--- config.mk ---
export PLATFORM = ihp-sg13g2
export DESIGN_NAME = intercon_master_mux_flat
export DESIGN_NICKNAME = d
export VERILOG_FILES = /design/src/rtl/intercon_master_mux_pkg.sv /design/src/rtl/intercon_master_mux_if.sv /design/src/rtl/intercon_onehot_mux.sv /design/src/rtl/intercon_master_mux.sv /design/src/flat_wrapper.sv
export SDC_FILE = /design/constraint.sdc
export NUM_CORES = 1
export LEC_CHECK = 0
export BUFFER_PORTS_ARGS = -buffer_cell sg13g2_buf_4
export CAP_MARGIN = 20
export CORE_MARGIN = 30
export CORE_UTILIZATION = 33
export DETAILED_ROUTE_END_ITERATION = 6
export PLACE_DENSITY = 0.8
export SETUP_SLACK_MARGIN = 0.05
export SYNTH_ARGS = -nofsm -noshare
export SYNTH_HDL_FRONTEND = slang
export SYNTH_HIERARCHICAL = 1
export SYNTH_SLANG_ARGS = --single-unit
--- constraint.sdc ---
create_clock -name clk -period 1.5 [get_ports clk]
set_input_delay 0.3 -clock clk [delete_from_list [all_inputs] [get_ports clk]]
set_output_delay 0.3 -clock clk [all_outputs]
set_load 0.1 [all_outputs]
--- src/rtl/intercon_master_mux_pkg.sv ---
// Shared types for the Wishbone master multiplexer slice.
// Latency: n/a (types and constants only).
// Backpressure: n/a.
// Contents: bus-ownership FSM encoding, wait-counter width, default master count.
`ifndef INTERCON_MASTER_NUM
`define INTERCON_MASTER_NUM 2
`endif

package intercon_master_mux_pkg;

    // Bus ownership phases. RELEASE is a dead cycle that lets the peer
    // arbiter advance its rotation before the next grant is taken.
    typedef enum logic [1:0] {
        ST_IDLE    = 2'd0,
        ST_OWN     = 2'd1,
        ST_RELEASE = 2'd2
    } state_t;

    localparam int WAIT_W = 8;

endpackage

--- src/rtl/intercon_master_mux_if.sv ---
// Bundle of master-side, arbiter and shared slave-side Wishbone signals.
// Latency: n/a (wiring only).
// Backpressure: slave stalls a master by withholding s_ack/s_err.
// Modports: master = the multiplexer (it masters the shared slave bus);
//           slave  = the environment (bus masters, arbiter, target slave).
`ifndef INTERCON_MASTER_NUM
`define INTERCON_MASTER_NUM 2
`endif

interface intercon_master_mux_if #(
    parameter int MASTERS = `INTERCON_MASTER_NUM,
    parameter int AW      = 32,
    parameter int DW      = 32
);
    // per-master request side, master i owns slice i
    logic [MASTERS-1:0]        m_cyc;
    logic [MASTERS-1:0]        m_stb;
    logic [MASTERS-1:0]        m_we;
    logic [MASTERS*AW-1:0]     m_adr;
    logic [MASTERS*DW-1:0]     m_dat_w;
    logic [MASTERS*DW/8-1:0]   m_sel;
    logic [MASTERS-1:0]        m_ack;
    logic [MASTERS-1:0]        m_err;
    logic [DW-1:0]             m_dat_r;
    // arbiter handshake
    logic [MASTERS-1:0]        arb_request;
    logic [MASTERS-1:0]        arb_grant;
    // shared slave side
    logic                      s_cyc;
    logic                      s_stb;
    logic                      s_we;
    logic [AW-1:0]             s_adr;
    logic [DW-1:0]             s_dat_w;
    logic [DW/8-1:0]           s_sel;
    logic                      s_ack;
    logic                      s_err;
    logic [DW-1:0]             s_dat_r;

    modport master (
        input  m_cyc, m_stb, m_we, m_adr, m_dat_w, m_sel,
        output m_ack, m_err, m_dat_r,
        output arb_request,
        input  arb_grant,
        output s_cyc, s_stb, s_we, s_adr, s_dat_w, s_sel,
        input  s_ack, s_err, s_dat_r
    );

    modport slave (
        output m_cyc, m_stb, m_we, m_adr, m_dat_w, m_sel,
        input  m_ack, m_err, m_dat_r,
        input  arb_request,
        output arb_grant,
        input  s_cyc, s_stb, s_we, s_adr, s_dat_w, s_sel,
        output s_ack, s_err, s_dat_r
    );
endinterface

--- src/rtl/intercon_onehot_mux.sv ---
// Parameterised AND-OR multiplexer driven by a one-hot (or zero) select.
// Latency: combinational.
// Backpressure: none; an all-zero select yields an all-zero output.
// Ports: sel[N] one-hot select, din[N*W] flattened inputs (slice i = input i), dout[W].
module intercon_onehot_mux #(
    parameter int N = 2,
    parameter int W = 8
) (
    input  logic [N-1:0]   sel,
    input  logic [N*W-1:0] din,
    output logic [W-1:0]   dout
);

    always_comb begin
        dout = '0;
        for (int i = 0; i < N; i++) begin
            dout = dout | (din[i*W +: W] & {W{sel[i]}});
        end
    end

endmodule

--- src/rtl/intercon_master_mux.sv ---
// Routes the granted Wishbone master onto a shared slave bus and returns ack/err/data.
// Latency: grant in cycle N -> slave bus driven in N+1; ack/err/data paths combinational.
// Backpressure: slave stalls via s_ack/s_err; a stalled strobe is errored after TIMEOUT cycles.
// Ports: clk, rst (async active-low), bus (interface, master modport), owner (registered one-hot owner).
`ifndef INTERCON_MASTER_NUM
`define INTERCON_MASTER_NUM 2
`endif

module intercon_master_mux
    import intercon_master_mux_pkg::*;
#(
    parameter int MASTERS = `INTERCON_MASTER_NUM,
    parameter int AW      = 32,
    parameter int DW      = 32,
    parameter int TIMEOUT = 255
) (
    input  logic                clk,
    input  logic                rst,
    intercon_master_mux_if.master bus,
    output logic [MASTERS-1:0]  owner
);

    localparam int SW = DW / 8;
    // per-master mux field: {cyc, stb, we, adr, dat_w, sel}
    localparam int FW = 3 + AW + DW + SW;
    localparam logic [WAIT_W-1:0] WAIT_LAST = WAIT_W'(TIMEOUT - 1);

    state_t                  state_q, state_d;
    logic [MASTERS-1:0]      owner_q, owner_d;
    logic [WAIT_W-1:0]       wait_q;
    logic [MASTERS-1:0]      own_sel;
    logic [MASTERS*FW-1:0]   mux_in;
    logic [FW-1:0]           mux_out;
    logic                    owner_cyc;
    logic                    timeout_hit;

    // ---------------- state register ----------------
    always_ff @(posedge clk or negedge rst) begin
        if (!rst) begin
            state_q <= ST_IDLE;
            owner_q <= '0;
        end else begin
            state_q <= state_d;
            owner_q <= owner_d;
        end
    end

    assign owner_cyc = |(bus.m_cyc & owner_q);

    // ---------------- next-state ----------------
    always_comb begin
        state_d = state_q;
        owner_d = owner_q;
        unique case (state_q)
            ST_IDLE: begin
                // a malformed multi-bit grant is ignored rather than guessed at
                if ($onehot(bus.arb_grant)) begin
                    state_d = ST_OWN;
                    owner_d = bus.arb_grant;
                end
            end
            ST_OWN: begin
                // burst lock: only the owner dropping cyc ends ownership
                if (!owner_cyc) begin
                    state_d = ST_RELEASE;
                    owner_d = '0;
                end
            end
            ST_RELEASE: state_d = ST_IDLE;
            default: begin
                state_d = ST_IDLE;
                owner_d = '0;
            end
        endcase
    end

    // ---------------- outputs ----------------
    always_comb begin
        own_sel         = '0;
        bus.arb_request = bus.m_cyc;
        bus.m_ack       = '0;
        bus.m_err       = '0;
        if (state_q == ST_OWN) begin
            own_sel         = owner_q;
            bus.arb_request = bus.m_cyc | owner_q;
            bus.m_ack       = {MASTERS{bus.s_ack}} & owner_q;
            bus.m_err       = {MASTERS{bus.s_err | timeout_hit}} & owner_q;
        end
    end

    always_comb begin
        mux_in = '0;
        for (int i = 0; i < MASTERS; i++) begin
            mux_in[i*FW +: FW] = {bus.m_cyc[i], bus.m_stb[i], bus.m_we[i],
                                  bus.m_adr[i*AW +: AW],
                                  bus.m_dat_w[i*DW +: DW],
                                  bus.m_sel[i*SW +: SW]};
        end
    end

    // own_sel is zero outside OWN, so the whole slave bus idles at zero there
    intercon_onehot_mux #(
        .N (MASTERS),
        .W (FW)
    ) u_bus_mux (
        .sel  (own_sel),
        .din  (mux_in),
        .dout (mux_out)
    );

    assign {bus.s_cyc, bus.s_stb, bus.s_we, bus.s_adr, bus.s_dat_w, bus.s_sel} = mux_out;
    assign bus.m_dat_r = bus.s_dat_r;
    assign owner       = owner_q;

    // a real slave response in the same cycle wins over the timeout
    assign timeout_hit = bus.s_stb & ~bus.s_ack & ~bus.s_err & (wait_q == WAIT_LAST);

    always_ff @(posedge clk or negedge rst) begin
        if (!rst) begin
            wait_q <= '0;
        end else if (!bus.s_stb || bus.s_ack || bus.s_err || timeout_hit) begin
            wait_q <= '0;
        end else begin
            wait_q <= wait_q + WAIT_W'(1);
        end
    end

endmodule

--- src/flat_wrapper.sv ---
// flat-port wrapper written by rule: the top's interface ports become plain ports
module intercon_master_mux_flat import intercon_master_mux_pkg::*;
#(
    parameter int MASTERS = `INTERCON_MASTER_NUM,
    parameter int AW      = 32,
    parameter int DW      = 32,
    parameter int TIMEOUT = 255
)
  (clk, rst, owner, bus_m_cyc, bus_m_stb, bus_m_we, bus_m_adr, bus_m_dat_w, bus_m_sel, bus_m_ack, bus_m_err, bus_m_dat_r, bus_arb_request, bus_arb_grant, bus_s_cyc, bus_s_stb, bus_s_we, bus_s_adr, bus_s_dat_w, bus_s_sel, bus_s_ack, bus_s_err, bus_s_dat_r);
  intercon_master_mux_if #(.MASTERS(MASTERS), .AW(AW), .DW(DW)) bus_i ();
  input  logic clk;
  input  logic rst;
  output logic [MASTERS-1:0] owner;
  input wire logic [$bits(bus_i.m_cyc)-1:0] bus_m_cyc;
  input wire logic [$bits(bus_i.m_stb)-1:0] bus_m_stb;
  input wire logic [$bits(bus_i.m_we)-1:0] bus_m_we;
  input wire logic [$bits(bus_i.m_adr)-1:0] bus_m_adr;
  input wire logic [$bits(bus_i.m_dat_w)-1:0] bus_m_dat_w;
  input wire logic [$bits(bus_i.m_sel)-1:0] bus_m_sel;
  output wire logic [$bits(bus_i.m_ack)-1:0] bus_m_ack;
  output wire logic [$bits(bus_i.m_err)-1:0] bus_m_err;
  output wire logic [$bits(bus_i.m_dat_r)-1:0] bus_m_dat_r;
  output wire logic [$bits(bus_i.arb_request)-1:0] bus_arb_request;
  input wire logic [$bits(bus_i.arb_grant)-1:0] bus_arb_grant;
  output wire logic [$bits(bus_i.s_cyc)-1:0] bus_s_cyc;
  output wire logic [$bits(bus_i.s_stb)-1:0] bus_s_stb;
  output wire logic [$bits(bus_i.s_we)-1:0] bus_s_we;
  output wire logic [$bits(bus_i.s_adr)-1:0] bus_s_adr;
  output wire logic [$bits(bus_i.s_dat_w)-1:0] bus_s_dat_w;
  output wire logic [$bits(bus_i.s_sel)-1:0] bus_s_sel;
  input wire logic [$bits(bus_i.s_ack)-1:0] bus_s_ack;
  input wire logic [$bits(bus_i.s_err)-1:0] bus_s_err;
  input wire logic [$bits(bus_i.s_dat_r)-1:0] bus_s_dat_r;
  assign bus_i.m_cyc = bus_m_cyc;
  assign bus_i.m_stb = bus_m_stb;
  assign bus_i.m_we = bus_m_we;
  assign bus_i.m_adr = bus_m_adr;
  assign bus_i.m_dat_w = bus_m_dat_w;
  assign bus_i.m_sel = bus_m_sel;
  assign bus_m_ack = bus_i.m_ack;
  assign bus_m_err = bus_i.m_err;
  assign bus_m_dat_r = bus_i.m_dat_r;
  assign bus_arb_request = bus_i.arb_request;
  assign bus_i.arb_grant = bus_arb_grant;
  assign bus_s_cyc = bus_i.s_cyc;
  assign bus_s_stb = bus_i.s_stb;
  assign bus_s_we = bus_i.s_we;
  assign bus_s_adr = bus_i.s_adr;
  assign bus_s_dat_w = bus_i.s_dat_w;
  assign bus_s_sel = bus_i.s_sel;
  assign bus_i.s_ack = bus_s_ack;
  assign bus_i.s_err = bus_s_err;
  assign bus_i.s_dat_r = bus_s_dat_r;
  intercon_master_mux #(.MASTERS(MASTERS), .AW(AW), .DW(DW), .TIMEOUT(TIMEOUT)) u_core (.clk(clk), .rst(rst), .bus(bus_i), .owner(owner));
endmodule
==> impl_metrics.tcl <==
set metrics [dict create \
    track_usage_pct 10.3 \
    core_area_sq_um 8980 \
    avgViaCountPerCell 5.66 \
    numCtsBuffers 3 \
    ant_nets 0 \
    power_density_nw_per_um2 723 \
    post-route-drc-count 0 \
    critPathKind "reg -> out" \
    setup_ws_ns -0.00782 \
    ir_worst_vdd_mv 18.0 \
    skew_ns 0.00248 \
    final_core_util_pct 78.6 \
    final_cell_mix "buf_4, buf_8, a22oi_1, inv_1, buf_1" \
    routed_wl_microns 20600 \
    vias 2779 \
    fp.dieW_microns 156 \
    initial_core_util_pct 33.6 \
    antenna_found_initial 0 \
    cts-root-buf "buf_4" \
    cts_tree "done" \
    relSlewSlack_pct 91.8 \
    drt_iter0_drc 269 \
    cp-end-kind "output port" \
    syn_nets 448 \
    hp-class "in -> async" \
    dp_hpwl_microns 16800 \
    place.gp.congestion 0.672 \
    yosys-top-cells-area "a22oi_1, dfrbpq_1, inv_1" \
    avgRoutedWirePerCell_microns 41.9 \
    min_period_over_period_pct 101 \
    ys_ff_latch 12 \
    wl_metal2_microns 12200 \
    postLayoutCellArea_sq_um 7060 \
    grt_overflow 0 \
    synth_cells 268 \
    cp_data_required_time_ns 1.20 \
    fp.dieH_microns 156 \
    die_area_sq_um 24200 \
    antenna_cells 0 \
    port_buffers 226 \
    io_pins 291 \
    cts.path.max_buffers 2 \
    rows 25 \
    htree_levels 1 \
    fill_cells 346 \
    drv_fanout 0 \
    drive_gt1_share_pct 56.8 \
    layout_min_cycle_time_ns 1.51 \
    wl_metal4_microns 814 \
    maxSlewViolCount 0 \
    setup-tns-final_ns -0.00782 \
    firstDrtPassIters 4 \
    startpoint_type "register" \
    ys_types 24 \
    max_freq_mhz 663 \
    setup_viol_count_final 1 \
    worst_slew_pin_slew_ns 0.205 \
    violations "negative setup slack" \
    crit_path_max_fanout 4 \
    clkLatencyLatePin_ns 0.17 \
    layout.nets 672 \
    syn_area_sq_um 3020 \
    dpl_cell_area_sq_um 6020 \
    areaGrowthSynthToFinish_pct 134 \
    clock-sinks 12 \
    synth_top_cell_by_area "a22oi_1" \
    arrival_ns 1.21 \
    path_clk_slew_ns 0.05 \
    grt_pass1_wl_microns 25600 \
    ys_seq_area_share_pct 19.5 \
    yosysTopAreaCellShare_pct 26.3 \
    layout_commonest_cell "buf_4" \
    grt_start_max_net_pins 9 \
    leakagePower_nw 238 \
    avgSynthCellArea_sq_um 11.3 \
    yosys_warnings 5 \
    hold_viol 0 \
    status "finished, violations left" \
    nWellTaps 0 \
    grt_setup_unrepaired "yes" \
    dr_wl_metal3_microns 7500 \
    drv_cap 0 \
    grt_pass1_vias 2658 \
]
[cell families (layout without fill, tap and decap cells)]
kind of cell	after synthesis	after routing	share of synthesized area [%]
AOI/OAI and AO/OA	88	88	30.9
and+or+nand+nor	39	39	11.9
xor gates and xnor gates	4	4	1.93
buffers and inverters	125	348	35.7
DFF	12	12	19.5
[synthesized netlist by cell type, drive strengths merged]
master,number
o21ai,7
xnor2,2
buf,49
a21o,1
nor2b,6
or2,2
inv,76
or3,2
nor3,2
dfrbpq,12
nand2,5
nor2,8
a22oi,73
xor2,2
nand2b,3
nand3,4
nand4,2
and2,4
a21oi,7
nor4,1
[path summary, 6_finish.rpt]
kind | from | to | slack [ns] | cells after the start
setup / recovery | u_core/state_q[0] | bus_m_err[0] | -0.008 | 9
hold / removal | rst | u_core/wait_q[0] | 0.32 | 1
setup reg to reg | u_core/state_q[0] | u_core/wait_q[3] | 0.17 | 11
hold reg to reg | u_core/wait_q[7] | u_core/wait_q[7] | 0.33 | 2
max in group asynchronous | rst | u_core/owner[0] | 0.91 | 2
min in group clk | u_core/wait_q[7] | u_core/wait_q[7] | 0.33 | 2
[state kept, by name (all words and copies together), names as in the netlist]
signal	count
u_core/owner	2
u_core/state_q	2
u_core/wait_q	8
[layout make-up]
type | count | area, sq um | area share [%]
multi-input cells | 131 | 1380 | 19.6
inverters | 76 | 439 | 6.22
clock buffers | 4 | 50.8 | 0.719
repair buffers | 268 | 4600 | 65.1
flip-flops and latches | 12 | 591 | 8.37
[through the flow]
stage          setup slack [ns]  total power [mW]  hold WS [ns]  std cells
6_report               -0.00782              5.11         0.322        491
3_3_place_gp             0.0824              4.11         0.299        479
5_1_grt                 -0.0791              5.25         0.319        491
4_1_cts                 0.00581              4.74         0.321        488
3_5_place_dp             0.0282              4.14         0.312        479
2_1_floorplan            -0.244              3.33         0.282        268
[routing by layer]
| metal | GRT usage (%) | vias to the layer above | share of wire [%] |
|---|---|---|---|
| Metal5 | 0 | - | 0 |
| Metal4 | 0 | 0 | 4.0 |
| Metal3 | 13.8 | 121 | 37 |
| Metal2 | 29.2 | 1338 | 60 |
| Metal1 | - | 1320 | - |
[what timing repair did]
action                                  CTS  global route
hold buffers                              0             0
endpoints found under the hold margin     0             0
setup buffers                             5             3
pin swaps                                 5             9
resized for setup                        72            47
endpoints found under the setup margin   70            65
[worst max-delay path: stages, from the launching register on]
cell	delay (ns)
dfrbpq_1	0.19
nor2b_2	0.16
nand2_2	0.10
inv_4	0.04
a22oi_1	0.11
inv_4	0.04
nor2b_2	0.11
a21oi_2	0.08
nor2_2	0.09
buf_8	0.12
[power by group]
group | switching [mW] | total [mW] | internal (mW)
combinational | 2.75 | 4.42 | 1.67
clock | 0.0736 | 0.155 | 0.0812
sequential | 0.0332 | 0.539 | 0.505
Note: power is estimated with default switching activity, not from simulation.
